<file path="config.mk">
export PLATFORM = ihp-sg13g2
export DESIGN_NAME = wb_arb2
export DESIGN_NICKNAME = d
export VERILOG_FILES = /design/src/rtl/wb_arb2_pkg.sv /design/src/rtl/wb_arb2.sv
export SDC_FILE = /design/constraint.sdc
export NUM_CORES = 1
export LEC_CHECK = 0
export BUFFER_PORTS_ARGS = -buffer_cell sg13g2_buf_2
export CAP_MARGIN = 20
export CORE_MARGIN = 24
export CORE_UTILIZATION = 42
export CTS_CLUSTER_SIZE = 8
export DETAILED_ROUTE_END_ITERATION = 10
export GPL_TIMING_DRIVEN = 0
export PLACE_DENSITY_LB_ADDON = 0.15
export RECOVER_POWER = 50
export SLEW_MARGIN = 30
export SYNTH_ARGS = -nofsm -noshare
export SYNTH_HDL_FRONTEND = slang
export SYNTH_SLANG_ARGS = --single-unit
</file>
<file path="constraint.sdc">
create_clock -name clk -period 2 [get_ports clk]
set_input_delay 0.1 -clock clk [delete_from_list [all_inputs] [get_ports clk]]
set_output_delay 0.1 -clock clk [all_outputs]
set_load 0.05 [all_outputs]
</file>
<file path="src/rtl/wb_arb2_pkg.sv">
// Shared types for the two-master Wishbone arbiter.
package wb_arb2_pkg;

  // Arbiter state: waiting for a request, owning the bus, or one-cycle holdoff.
  typedef enum logic [1:0] {
    ST_IDLE = 2'd0,
    ST_BUSY = 2'd1,
    ST_HOLD = 2'd2
  } arb_state_t;

  // One-hot grant vector for a 1-bit owner id (bit0 = m0).
  function automatic logic [1:0] owner_onehot(input logic own);
    return own ? 2'b10 : 2'b01;
  endfunction

endpackage

</file>
<file path="src/rtl/wb_arb2.sv">
// Two-master Wishbone arbiter: round-robin grant locked for the whole cycle,
// one-cycle holdoff after each cycle, and a watchdog that aborts stalled cycles.
//
// Handshake: a master requests by raising one lane of mX_cyc and holds it (with
// addr/wdata/we stable) until it sees the matching mX_ack lane high for one
// cycle; the transfer completes in that cycle. Dropping cyc before ack abandons
// the cycle. Slaves answer wb_cyc with wb_ack in the same lane.
module wb_arb2
  import wb_arb2_pkg::*;
#(
  parameter int WB_N    = 1,
  parameter int TIMEOUT = 255,
  parameter int DL      = 32*WB_N-1,
  parameter int CL      = WB_N-1
) (
  input  logic          clk,
  input  logic          rst,
  input  logic [15:0]   m0_addr,
  input  logic [31:0]   m0_wdata,
  input  logic          m0_we,
  input  logic [CL:0]   m0_cyc,
  output logic [CL:0]   m0_ack,
  output logic [DL:0]   m0_rdata,
  input  logic [15:0]   m1_addr,
  input  logic [31:0]   m1_wdata,
  input  logic          m1_we,
  input  logic [CL:0]   m1_cyc,
  output logic [CL:0]   m1_ack,
  output logic [DL:0]   m1_rdata,
  output logic [15:0]   wb_addr,
  output logic [31:0]   wb_wdata,
  output logic          wb_we,
  output logic [CL:0]   wb_cyc,
  input  logic [CL:0]   wb_ack,
  input  logic [DL:0]   wb_rdata,
  output logic [1:0]    grant,
  output logic          timeout_err,
  input  logic          err_clr,
  output logic [1:0]    state_dbg
);

  localparam logic [31:0] ABORT_DATA = 32'hFFFF_FFFF;
  localparam logic [15:0] WDOG_LIMIT = 16'(TIMEOUT);

  arb_state_t  state;
  logic        own;
  logic        last;
  logic [15:0] wdog;

  logic        busy;
  logic        abort;
  logic        req0;
  logic        req1;
  logic        winner;
  logic [CL:0] own_cyc;
  logic [CL:0] lane_ack;

  assign state_dbg = state;

  // Arbitration decode; busy is gated by rst so a reset drops the cycle at once.
  always_comb begin
    busy    = (state == ST_BUSY) && !rst;
    own_cyc = own ? m1_cyc : m0_cyc;
    abort   = busy && (wdog == WDOG_LIMIT);
    req0    = |m0_cyc;
    req1    = |m1_cyc;
    winner  = (req0 && req1) ? ~last : req1;
  end

  // Shared-bus side: owner's request while busy, m0 otherwise (don't-care).
  always_comb begin
    wb_addr  = (busy && own) ? m1_addr  : m0_addr;
    wb_wdata = (busy && own) ? m1_wdata : m0_wdata;
    wb_we    = (busy && own) ? m1_we    : m0_we;
    wb_cyc   = (busy && !abort) ? own_cyc : '0;
    grant    = busy ? owner_onehot(own) : 2'b00;
  end

  // Master side: ack routed to the owner only; abort fakes an all-ones read.
  always_comb begin
    m0_ack   = '0;
    m1_ack   = '0;
    m0_rdata = wb_rdata;
    m1_rdata = wb_rdata;
    lane_ack = abort ? own_cyc : wb_ack;
    if (busy) begin
      if (own) m1_ack = lane_ack;
      else     m0_ack = lane_ack;
    end
    if (abort) begin
      for (int l = 0; l < WB_N; l++) begin
        if (own_cyc[l]) begin
          if (own) m1_rdata[32*l +: 32] = ABORT_DATA;
          else     m0_rdata[32*l +: 32] = ABORT_DATA;
        end
      end
    end
  end

  // Arbiter FSM, owner/last registers, watchdog and sticky timeout flag.
  always_ff @(posedge clk) begin
    if (rst) begin
      state       <= ST_IDLE;
      own         <= 1'b0;
      last        <= 1'b1;
      wdog        <= 16'd0;
      timeout_err <= 1'b0;
    end else begin
      case (state)
        ST_IDLE: begin
          if (req0 || req1) begin
            state <= ST_BUSY;
            own   <= winner;
            wdog  <= 16'd0;
          end
        end
        ST_BUSY: begin
          if (abort || (|wb_ack) || !(|own_cyc)) begin
            state <= ST_HOLD;
            last  <= own;
          end else if (wdog != WDOG_LIMIT) begin
            wdog <= wdog + 16'd1;
          end
        end
        ST_HOLD: state <= ST_IDLE;
        default: state <= ST_IDLE;
      endcase
      if (abort)        timeout_err <= 1'b1;
      else if (err_clr) timeout_err <= 1'b0;
    end
  end

endmodule

</file>
=== Word level (Yosys, flattened, before mapping) ===
Index checks and enable logic that the tools add are counted.

* Flip-flop bits (word level): 21
* RAM bits: 0
* Latch bits: 0
* Output and inout port bits: 121
* Bits of input ports: 136
* ROM bits: 0
* Memories: 0

* Shift-type cells: 0
* Bitwise logic cells: 1
* $mul: 0
* Magnitude comparators: 0
* Equality and inequality tests: 7
* Mux-type cells: 28
* Reduce and logical (&&, ||, !) cells: 18
* Add/sub/neg operators: 1
* Div/mod/pow operators: 0

{| class="wikitable"
|+ Operator list
! cell !! count
|-
| 32-bit two-way mux || 7
|-
| 16-bit two-way mux || 4
|-
| 16-bit case mux with 2 select lines || 1
|-
| 16-bit by 1-bit adder with 16-bit output, second input constant || 1
|-
| 16-bit by 8-bit equality test with 1-bit output, second input constant || 1
|-
| 16-bit by 8-bit != test with 1-bit output, second input constant || 1
|-
| 1-bit two-way mux || 11
|-
| 2-bit two-way mux || 4
|-
| 2-bit AND reduction || 3
|-
| 1-bit logical AND || 5
|-
| 2-bit by 1-bit != test with 1-bit output, second input constant || 2
|-
| 2-bit != test, second input constant || 2
|-
| 2-bit case mux with 2 select lines || 1
|-
| 4-bit AND reduction || 1
|-
| 2-bit nonzero test || 2
|-
| 1-bit logical NOT || 3
|-
| 1-bit logical OR || 3
|-
| 2-bit by 1-bit equality test with 1-bit output, second input constant || 1
|-
| 2-bit logical NOT || 1
|-
| 1-bit inverter || 1
|}

=== Longest topological paths before layout ===
Gate-level depths: netlist of the first run.

* Word-level depth: 7
* Mapped depth: 7
* Gate-level depth less buffers: 4

=== Least setup slack after synthesis of the first run ===
OpenSTA, ideal clock, no wires.

* Path kind: register to output
* From: register state[0] (netlist: state_dbg[0])
* To: output m0_rdata[10]
* Slack: 0.220 ns
* Arrival: 1.680 ns
* Stages on the path, launching flop included: 7
* Data required time: 1.900 ns
* Cell sequence: dfrbpq_1 -> nand2b_1 -> nor3_1 -> nand3_1 -> buf_2 -> buf_4 -> nand2b_1

* Word-level cells in the longest chain between the ends: 4

{| class="wikitable"
|+ RTL lines
! item !! line !! RTL
|-
| start, declared || wb_arb2.sv:45 || <nowiki>arb_state_t state;</nowiki>
|-
| start signal, assigned || wb_arb2.sv:103 || <nowiki>state <= ST_IDLE;</nowiki>
|-
| start signal, assigned || wb_arb2.sv:112 || <nowiki>state <= ST_BUSY;</nowiki>
|-
| start signal, assigned || wb_arb2.sv:119 || <nowiki>state <= ST_HOLD;</nowiki>
|-
| 2-bit by 1-bit equality test with 1-bit output || wb_arb2.sv:62 || <nowiki>busy = (state == ST_BUSY) && !rst;</nowiki>
|-
| 1-bit logical AND || wb_arb2.sv:62 ||
|-
| 1-bit logical AND || wb_arb2.sv:64 || <nowiki>abort = busy && (wdog == WDOG_LIMIT);</nowiki>
|-
| 32-bit two-way mux || wb_arb2.sv:90 || <nowiki>if (abort) begin</nowiki>
|-
| end, declared || wb_arb2.sv:23 || <nowiki>output logic [DL:0] m0_rdata,</nowiki>
|}

No other way between the ends.

=== Final worst setup path of the first run ===
* From: register wdog[5]
* To: output m0_rdata[18]

* Word-level cells in the longest chain between the ends: 3

{| class="wikitable"
|+ RTL lines
! item !! line !! RTL
|-
| start, declared || wb_arb2.sv:48 || <nowiki>logic [15:0] wdog;</nowiki>
|-
| start signal, assigned || wb_arb2.sv:122 || <nowiki>wdog <= wdog + 16'd1;</nowiki>
|-
| 16-bit by 8-bit equality test with 1-bit output || wb_arb2.sv:64 ||
|-
| 1-bit logical AND || wb_arb2.sv:64 ||
|-
| 32-bit two-way mux || wb_arb2.sv:90 ||
|}

No other way between the ends.

==> results of run 1 <==
repair_timing:
action                                  in CTS  in global routing
endpoints found under the setup margin       0                 50
resized for setup                            0                  0
setup buffers                                0                  3
through the flow:
stage | setup slack, ps | power, mW | hold WS, ps
after floorplan | 220 | 0.915 | 206
after global placement | 485 | 1.12 | 315
after detailed placement | 278 | 1.14 | 320
after CTS | 57.0 | 1.33 | 117
after global routing | 38.8 | 1.36 | 128
final | 161 | 1.31 | 125
cells in the mapped netlist, types with 5 or more instances:
| cell | number |
|---|---|
| buf_4 | 7 |
| and2_1 | 13 |
| nand4_1 | 6 |
| buf_1 | 12 |
| mux2_1 | 61 |
| nand2b_1 | 67 |
| nor3_1 | 11 |
| inv_1 | 11 |
| nand2_1 | 10 |
| nand3_1 | 7 |
| or4_1 | 5 |
| nor4_1 | 6 |
| dfrbpq_1 | 21 |
| a21oi_1 | 8 |
| nor2_1 | 16 |
| o21ai_1 | 7 |
cell type report:
cell class                      count  area (um^2)
Clock inverter                      3         16.3
Timing Repair Buffer              275         2370
Tie cell                           21          152
Clock buffer                        5         72.6
Inverter                           11         59.9
Multi-Input combinational cell    230         2690
Buffer                             22          214
Fill cell                         492         2600
Sequential cell                    21         1030
sequential cells by signal (all words and copies together) (netlist names):
register,cells
wdog,16
state_dbg,2
last,1
own,1
timeout_err,1
power groups by stage:
stage / registers (mW) / logic [mW] / clock network [mW]
after floorplan: 0.591 / 0.324 / 0
after global placement: 0.587 / 0.537 / 0
after detailed placement: 0.587 / 0.551 / 0
after CTS: 0.580 / 0.552 / 0.196
after global routing: 0.580 / 0.565 / 0.215
final: 0.580 / 0.539 / 0.188
final timing paths:
| path | startpoint | to |
|---|---|---|
| max | wdog[5]$_SDFFE_PP0P_ | m0_rdata[18] |
| min | m1_cyc | own$_SDFFE_PP0P_ |
| min reg2reg | timeout_err$_SDFFE_PP0P_ | timeout_err$_SDFFE_PP0P_ |
| max reg2reg | wdog[5]$_SDFFE_PP0P_ | last$_SDFFE_PP1P_ |
metal layers:
metal   global-route usage  vias up  part of all wire
Metal5                   0        -                 0
Metal4             0.00278        0             0.028
Metal3               0.173       84              0.45
Metal2               0.277     1390              0.53
Metal1                   -     1576                 -
kinds of logic after synthesis:
group | synth area share
DFF | 0.256
and+or+nand+nor | 0.356
AOI/OAI and AO/OA | 0.0428
other | 0.00180
muxes | 0.275
buffers and inverters | 0.0686
critical path: cells and delay by family, from the launching register on:
| family | cells | cell delay (ps) |
|---|---|---|
| buffers and inverters | 5 | 670 |
| and+or+nand+nor | 4 | 640 |
| DFF | 1 | 250 |
==> out/qor.csv, run 1 <==
stage,metric,value,unit
status,outcome,finished clean,
die,Placement Rows,25,
sta,Final min period,1840,ps
routing,Via Count,3050,
run,maxcap violations,0,
sta,Final Skew,2.34,ps
clocking,clk slew on worst S/H paths,40,ps
setup_path,"Data arrival, critical path",1740,ps
placed_design,DP Cell Count,577,
layout,Post-Route Utilization,0.717,
sta,TNS Setup,0,ps
clocking,CTS Hold Bufs,0,
clocking,Num CTS Buffers,5,
layout,synth-to-layout area growth,64.2,%
sta,pins over their fanout limit,0,
logic_synthesis,ys flop type,dfrbpq_1,
setup_path,CP Capture Type,output port,
power_and_ir_drop,cell-internal power,0.862,mW
placed_design,Final HPWL DP,16600,um
die,TAP cells,0,
logic_synthesis,syn avg cell area,14.1,um^2
setup_path,flop2flop setup slack,380,ps
setup_path,worst reg-to-reg path cell count,7,
sta,fin crit share,0.920,
clocking,CTS max path bufs,2,
power_and_ir_drop,Combinational Power Share,0.412,
routing,Remaining DRCs,0,
power_and_ir_drop,Flop pwr share,0.444,
routing,vias per cell,5.19,
sta,"Hold Violations, Final",0,
layout,final instance area,6600,um^2
logic_synthesis,cell taking the most area after synthesis,mux2_1,
layout,total inserted antenna cells,0,
logic_synthesis,sequential area share after synthesis,0.256,
power_and_ir_drop,Clk network pwr share,0.144,
sta,final setup vio count,0,
setup_path,crit path kind,reg -> out,
die,Ports,257,
clocking,worst-skew pair later-pin latency,190,ps
global_route,first-pass GRT wire length,25200,um
layout,Layout Nets,723,
clocking,H-tree levels,2,
setup_path,Crit-path slowest cell,nand4_1,
logic_synthesis,mapped cell area,4020,um^2
logic_synthesis,Yosys warning count,1,
power_and_ir_drop,Psw,0.444,mW
setup_path,Crit path largest cell delay,280,ps
power_and_ir_drop,worst vdd ir,0.00203,V
placed_design,Placer Congestion,0.684,
setup_path,CP startpoint kind,flip-flop,
die,Die W,146,um
setup_path,CP Data Required Time,1900,ps
logic_synthesis,Yosys cell types,26,
routing,WL Metal3,8080,um
sta,Slew HR,0.882,
min_path,hold path cells,3,
global_route,largest net degree at the start of global routing,9,
sta,RSZ-0062 raised after global routing,false,
power_and_ir_drop,LEAKAGE,205,nW
clocking,CTS tree,built,
sta,Pins Over Slew Limit,0,
global_route,Total GRT Usage,0.110,
routing,Metal4 WL,500,um
placed_design,IO buf count,256,
routing,wire length per cell,30.8,um
die,Die Y-Extent,146,um
layout,"commonest non-fill, non-tap cell in the layout",buf_2,
setup_path,crit-path max FO,8,
layout,Layout Cells excl Fill,588,
die,Core Region,9210,um^2
routing,Post-DRT Antenna Nets,0,
routing,TritonRoute pass-1 iters,4,
routing,Starting DRT DRC Count,191,
logic_synthesis,Synth Register Bits,21,
global_route,gr ovfl total,0,
routing,Routed Wire Length,18100,um
setup_path,CP cell instances,nand4_1 > nor4_1 > buf_2 > nand3_1 > buf_2 > buf_4 > buf_1 > nand2b_1 > buf_2,
routing,DRT Metal2 WL,9520,um
sta,achievable frequency,0.544,GHz
power_and_ir_drop,PwrDens,198,nW/um^2
clocking,# clock sinks,21,
logic_synthesis,synth top area cells,"mux2_1 (28%), dfrbpq_1 (26%), nand2b_1 (15%)",
min_path,worst hold path type,in -> reg,
die,initial core utilization,0.437,
global_route,vias in the first global route,3002,
layout,most frequent cells in the layout,"buf_2 (209), buf_1 (81), nand2b_1 (67)",
placed_design,Post-DP Area,6610,um^2
layout,share of cells above drive strength 1,0.378,
power_and_ir_drop,switching fraction of total power,0.340,
clocking,Root Driver,buf_4,
setup_path,CP dominant cell by count,buf_2,
global_route,initial antenna violation count,0,
die,total die area,21300,um^2
logic_synthesis,share of the synthesized area in the top cell type,0.275,
sta,Worst-Margin Slew,295,ps
logic_synthesis,Post-Synthesis Cells,285,
Power figures use the tool's default switching activity.
==> run 2, diff against run 1 <==
- PLACE_DENSITY_LB_ADDON: 0.15 -> 0.2
- SKIP_CTS_REPAIR_TIMING: default -> 1
==> run 2 against run 1 <==
Highest routed layer unchanged. Combinational power hardly changed. Worst hold slack better by 9.9 ps. First-iteration DRC count is 15% lower. Critical endpoint is now m0_rdata[9]. Critical path depth stayed put. Cell area is 0.14% higher.
==> out/qor.csv, run 2 (same netlist as run 1, synthesis figures left out) <==
stage,metric,value,unit,change
sta,RSZ-0062 raised after global routing,false,,
power_and_ir_drop,switching fraction of total power,0.342,,+0.00145
sta,PnR worst setup slack,256,ps,+95.3 ps
placed_design,IO buf count,256,,unchanged
sta,WHS,135,ps,+9.89 ps
setup_path,CP startpoint,wdog[4]$_SDFFE_PP0P_,,
sta,Slew HR,0.871,,-0.0111
placed_design,Placer Congestion,0.672,,-1.8%
global_route,first-pass GRT wire length,25200,um,about the same
routing,Metal4 WL,380,um,-24%
setup_path,CP startpoint kind,flip-flop,,
routing,vias per cell,5.23,,+0.79%
setup_path,worst reg2reg endpoint,last$_SDFFE_PP1P_,,
power_and_ir_drop,worst vdd ir,0.00247,V,+22%
sta,"Hold Violations, Final",0,,unchanged
die,initial core utilization,0.437,,unchanged
power_and_ir_drop,Flop pwr share,0.442,,-0.002
global_route,initial antenna violation count,0,,unchanged
clocking,Root Driver,buf_4,,
sta,TNS Setup,0,ps,unchanged
setup_path,crit path kind,reg -> out,,
sta,Worst-Margin Slew,323,ps,+27.8 ps
clocking,CTS tree,built,,
layout,Layout Nets,723,,unchanged
die,Placement Rows,25,,unchanged
layout,final-layout fill cell count,491,,-0.20%
die,Die W,146,um,unchanged
sta,fin crit share,0.872,,-0.0476
layout,total inserted antenna cells,0,,unchanged
power_and_ir_drop,LEAKAGE,204,nW,-0.36%
routing,WL Metal3,8170,um,+1.1%
power_and_ir_drop,Clk network pwr share,0.148,,+0.004
layout,Post-Route Utilization,0.718,,+0.000986
layout,most frequent cells in the layout,"buf_2 (208), buf_1 (82), nand2b_1 (67)",,
layout,"commonest non-fill, non-tap cell in the layout",buf_2,,
sta,Final min period,1740,ps,-95.3 ps
global_route,Total GRT Usage,0.110,,-0.000419
min_path,worst hold path type,in -> reg,,
global_route,largest net degree at the start of global routing,9,,unchanged
die,Die Y-Extent,146,um,unchanged
routing,Starting DRT DRC Count,162,,-15%
setup_path,CP Data Required Time,1900,ps,about the same
placed_design,Final HPWL DP,16100,um,-2.8%
routing,Remaining DRCs,0,,unchanged
routing,DRT Metal2 WL,9280,um,-2.5%
setup_path,CP cell instances,nand4_1 > nor4_2 > buf_1 > nand3_1 > buf_2 > buf_4 > buf_1 > nand2b_1 > buf_2,,
clocking,# clock sinks,21,,unchanged
die,TAP cells,0,,unchanged
sta,Pins Over Slew Limit,0,,unchanged
setup_path,CP Capture Type,output port,,
routing,Routed Wire Length,17800,um,-1.5%
power_and_ir_drop,cell-internal power,0.862,mW,about the same
die,Core Region,9210,um^2,unchanged
setup_path,"Data arrival, critical path",1640,ps,-100 ps
power_and_ir_drop,PwrDens,198,nW/um^2,+0.14%
sta,Final Skew,5.19,ps,+2.85 ps
layout,number of flip-flops in the largest register,16,,unchanged
clocking,Num CTS Buffers,5,,unchanged
setup_path,flop2flop setup slack,560,ps,+180 ps
power_and_ir_drop,Pwr Total,1.31,mW,+0.27%
sta,pins over their fanout limit,0,,unchanged
placed_design,DP Cell Count,577,,unchanged
setup_path,Crit path largest cell delay,250,ps,-30 ps
routing,TritonRoute pass-1 iters,4,,unchanged
run,maxcap violations,0,,unchanged
status,outcome,finished clean,,
die,Ports,257,,unchanged
die,total die area,21300,um^2,unchanged
layout,Layout Cells excl Fill,588,,unchanged
clocking,CTS max path bufs,2,,unchanged
routing,Post-DRT Antenna Nets,0,,unchanged
sta,achievable frequency,0.573,GHz,+5.5%
sta,final setup vio count,0,,unchanged
setup_path,worst reg-to-reg path cell count,7,,unchanged
layout,Biggest register,wdog,,
setup_path,Crit-path slowest cell,nand4_1,,
layout,share of cells above drive strength 1,0.378,,unchanged
power_and_ir_drop,Psw,0.448,mW,+0.70%
routing,Via Count,3074,,+0.79%
layout,final instance area,6610,um^2,+0.14%
power_and_ir_drop,Combinational Power Share,0.410,,-0.002
global_route,vias in the first global route,3148,,+4.9%
setup_path,crit-path max FO,8,,unchanged
clocking,clk slew on worst S/H paths,50,ps,about the same
clocking,worst-skew pair later-pin latency,190,ps,about the same
global_route,gr ovfl total,0,,unchanged
setup_path,worst r2r src,wdog[4]$_SDFFE_PP0P_,,
clocking,H-tree levels,2,,unchanged
layout,synth-to-layout area growth,64.4,%,
placed_design,Post-DP Area,6610,um^2,unchanged
placed_design,pre-CTS WS,296,ps,+18.0 ps
routing,wire length per cell,30.3,um,-1.5%
setup_path,CP Capture Point,m0_rdata[9],,
run 2: critical path, delay by kind of cell, from the launching register on:
family / cells / cell delay (ps)
buf+inv: 5 / 670
simple gates: 4 / 560
flops: 1 / 240
run 2: worst min-delay path by stage:
stage,slack [ps],end,cells past startpoint,startpoint
after floorplan,210,own$_SDFFE_PP0P_,2,m1_cyc
after global placement,310,timeout_err$_SDFFE_PP0P_,2,timeout_err$_SDFFE_PP0P_
final,130,state_dbg[1]$_SDFFE_PP0P_,3,rst
after global routing,120,state_dbg[1]$_SDFFE_PP0P_,3,rst
after CTS,130,state_dbg[1]$_SDFFE_PP0P_,3,rst
after detailed placement,320,timeout_err$_SDFFE_PP0P_,2,timeout_err$_SDFFE_PP0P_
run 2: per-layer routing:
| metal | vias to the layer above | share of wire | global-route usage |
|---|---|---|---|
| Metal1 | 1575 | - | - |
| Metal3 | 57 | 0.46 | 0.177 |
| Metal2 | 1442 | 0.52 | 0.274 |
| Metal5 | - | 0 | 0 |
| Metal4 | 0 | 0.021 | 0 |
run 2: cell type report:
class                      instances  area (um^2)  area share
buffer                            22          214      0.0324
clock buffer                       5         72.6      0.0110
clock inverter                     3         16.3     0.00247
inverter                          11         59.9     0.00905
multi-input combinational        230         2700       0.408
sequential                        21         1030       0.156
tie                               21          152      0.0230
timing repair buffer             275         2370       0.358
run 2: power groups by stage:
| stage | Sequential [mW] | Combinational (mW) | Clock, mW |
|---|---|---|---|
| detailed placement | 0.587 | 0.549 | 0 |
| global placement | 0.586 | 0.536 | 0 |
| finish | 0.579 | 0.537 | 0.194 |
| CTS | 0.579 | 0.550 | 0.198 |
| floorplan | 0.591 | 0.324 | 0 |
| global route | 0.579 | 0.565 | 0.216 |
==> run 3, diff against run 2 <==
--- a/config.mk
+++ b/config.mk
@@ -8,5 +8,5 @@
 export BUFFER_PORTS_ARGS = -buffer_cell sg13g2_buf_2
 export CAP_MARGIN = 20
-export CORE_MARGIN = 24
+export CORE_MARGIN = 30
 export CORE_UTILIZATION = 42
 export CTS_CLUSTER_SIZE = 8
==> constraint.sdc (replaced) <==
create_clock -name clk -period 2 [get_ports clk]
set_input_delay 0.2 -clock clk [delete_from_list [all_inputs] [get_ports clk]]
set_output_delay 0.2 -clock clk [all_outputs]
set_load 0.05 [all_outputs]
==> run 3 against run 2 <==
Sequential cell count did not move. Sequential share of layout area fell by 0.27 points. Global-route usage down 0.86 points. Worst hold slack gained 94 ps. Via count about the same. Setup slack got worse by 160 ps. Register-to-register slack got worse by 40 ps. Fmax down 8.5%. First-iteration DRC count decreased by 4.3%.
==> out/qor.csv, run 3 (same netlist as run 1, synthesis figures left out) <==
stage,metric,value,unit,change
status,outcome,finished clean,,
placed_design,Post-DP Area,6610,um^2,unchanged
sta,pins over their fanout limit,0,,unchanged
setup_path,crit-path max FO,8,,unchanged
routing,Routed Wire Length,19300,um,+8.0%
layout,Layout Nets,725,,+0.28%
layout,Biggest register,wdog,,
routing,Post-DRT Antenna Nets,0,,unchanged
sta,"Hold Violations, Final",0,,unchanged
sta,achievable frequency,0.525,GHz,-8.5%
global_route,largest net degree at the start of global routing,9,,unchanged
power_and_ir_drop,PwrDens,197,nW/um^2,-0.43%
layout,Post-Route Utilization,0.731,,+0.0126
sta,Slew HR,0.878,,+0.00644
layout,most frequent cells in the layout,"buf_2 (258), nand2b_1 (67), mux2_1 (61)",,
sta,Worst-Margin Slew,307,ps,-16.1 ps
die,Placement Rows,25,,unchanged
layout,final-layout fill cell count,472,,-3.9%
sta,fin crit share,0.953,,+0.0807
layout,final instance area,6730,um^2,+1.8%
sta,Pins Over Slew Limit,0,,unchanged
sta,PnR worst setup slack,94.6,ps,-161 ps
routing,wire length per cell,32.6,um,+7.6%
clocking,H-tree levels,2,,unchanged
routing,Remaining DRCs,0,,unchanged
layout,"commonest non-fill, non-tap cell in the layout",buf_2,,
die,Die Y-Extent,158,um,+8.2%
layout,total inserted antenna cells,0,,unchanged
clocking,# clock sinks,21,,unchanged
placed_design,Placer Congestion,0.662,,-1.5%
layout,synth-to-layout area growth,67.3,%,
global_route,initial antenna violation count,0,,unchanged
clocking,Root Driver,buf_4,,
global_route,first-pass GRT wire length,26000,um,+3.2%
global_route,gr ovfl total,0,,unchanged
sta,final setup vio count,0,,unchanged
die,Ports,257,,unchanged
die,Die W,158,um,+8.2%
layout,number of flip-flops in the largest register,16,,unchanged
run,maxcap violations,0,,unchanged
die,TAP cells,0,,unchanged
placed_design,Final HPWL DP,17400,um,+8.1%
clocking,clk slew on worst S/H paths,40,ps,about the same
sta,WHS,229,ps,+93.6 ps
min_path,worst hold path type,in -> reg,,
setup_path,CP startpoint kind,flip-flop,,
clocking,CTS tree,built,,
setup_path,CP Data Required Time,1800,ps,-100 ps
placed_design,IO buf count,256,,unchanged
setup_path,CP startpoint,wdog[8]$_SDFFE_PP0P_,,
die,initial core utilization,0.437,,unchanged
die,total die area,24900,um^2,+17%
placed_design,pre-CTS WS,193,ps,-103 ps
layout,share of cells above drive strength 1,0.463,,+0.0852
die,Core Region,9210,um^2,unchanged
sta,Final Skew,8.15,ps,+2.96 ps
routing,Via Count,3072,,-0.065%
global_route,Total GRT Usage,0.101,,-0.00863
min_path,Worst Hold Launch,m1_cyc,,
setup_path,CP Capture Type,output port,,
sta,Final min period,1910,ps,+161 ps
clocking,CTS max path bufs,2,,unchanged
routing,vias per cell,5.21,,-0.40%
clocking,Num CTS Buffers,5,,unchanged
routing,Starting DRT DRC Count,155,,-4.3%
global_route,vias in the first global route,3041,,-3.4%
power_and_ir_drop,LEAKAGE,204,nW,-0.20%
setup_path,"Data arrival, critical path",1710,ps,+70 ps
setup_path,worst r2r src,wdog[8]$_SDFFE_PP0P_,,
clocking,worst-skew pair later-pin latency,190,ps,about the same
setup_path,crit path kind,reg -> out,,
routing,TritonRoute pass-1 iters,4,,unchanged
power_and_ir_drop,worst vdd ir,0.00301,V,+22%
==> run 3: cell count changes in the layout (fill, tap and decap cells not counted), sizes merged <==
cell,change
buf,+2
==> run 3: critical path, stage by stage, from the launching register on <==
cell and delay, ps:
dfrbpq_1 240, or4_1 260, nor4_2 180, buf_2 160, nand3_1 90, buf_2 130
buf_4 90, buf_1 140, nand2b_1 70, buf_2 160
==> run 3: worst paths after layout <==
| path | endpoint | cells after the start | slack (ps) |
|---|---|---|---|
| setup / recovery | m0_rdata[19] | 9 | 90 |
| hold / removal | own$_SDFFE_PP0P_ | 3 | 230 |
| setup reg to reg | last$_SDFFE_PP1P_ | 7 | 520 |
| hold reg to reg | timeout_err$_SDFFE_PP0P_ | 2 | 330 |
==> run 3: power by group <==
| part | internal (mW) | switching [mW] |
|---|---|---|
| clock network | 0.0966 | 0.0969 |
| logic | 0.203 | 0.352 |
| registers | 0.575 | 0.00489 |
==> run 3: final cells by class <==
class | count | area (um^2) | share of cell area
tie | 21 | 152 | 0.0226
clock buffer | 5 | 72.6 | 0.0108
sequential | 21 | 1030 | 0.153
timing repair buffer | 277 | 2470 | 0.367
multi-input combinational | 230 | 2710 | 0.403
clock inverter | 3 | 16.3 | 0.00243
buffer | 22 | 216 | 0.0321
inverter | 11 | 59.9 | 0.00890
==> run 3: stage by stage <==
stage / power, mW / TNS, ps / std cells
finish: 1.33 / 0 / 590
global route: 1.38 / -61.8 / 590
CTS: 1.34 / -1430 / 585
detailed placement: 1.14 / 0 / 577
global placement: 1.13 / 0 / 561
floorplan: 0.915 / 0 / 305
==> run 3: routing by layer <==
layer	track usage	vias to the layer above	share of wire	wire length [um]
Metal5	0	-	0	0
Metal4	0.000372	0	0.031	595
Metal3	0.166	80	0.47	9040
Metal2	0.247	1413	0.50	9620
Metal1	-	1579	-	-
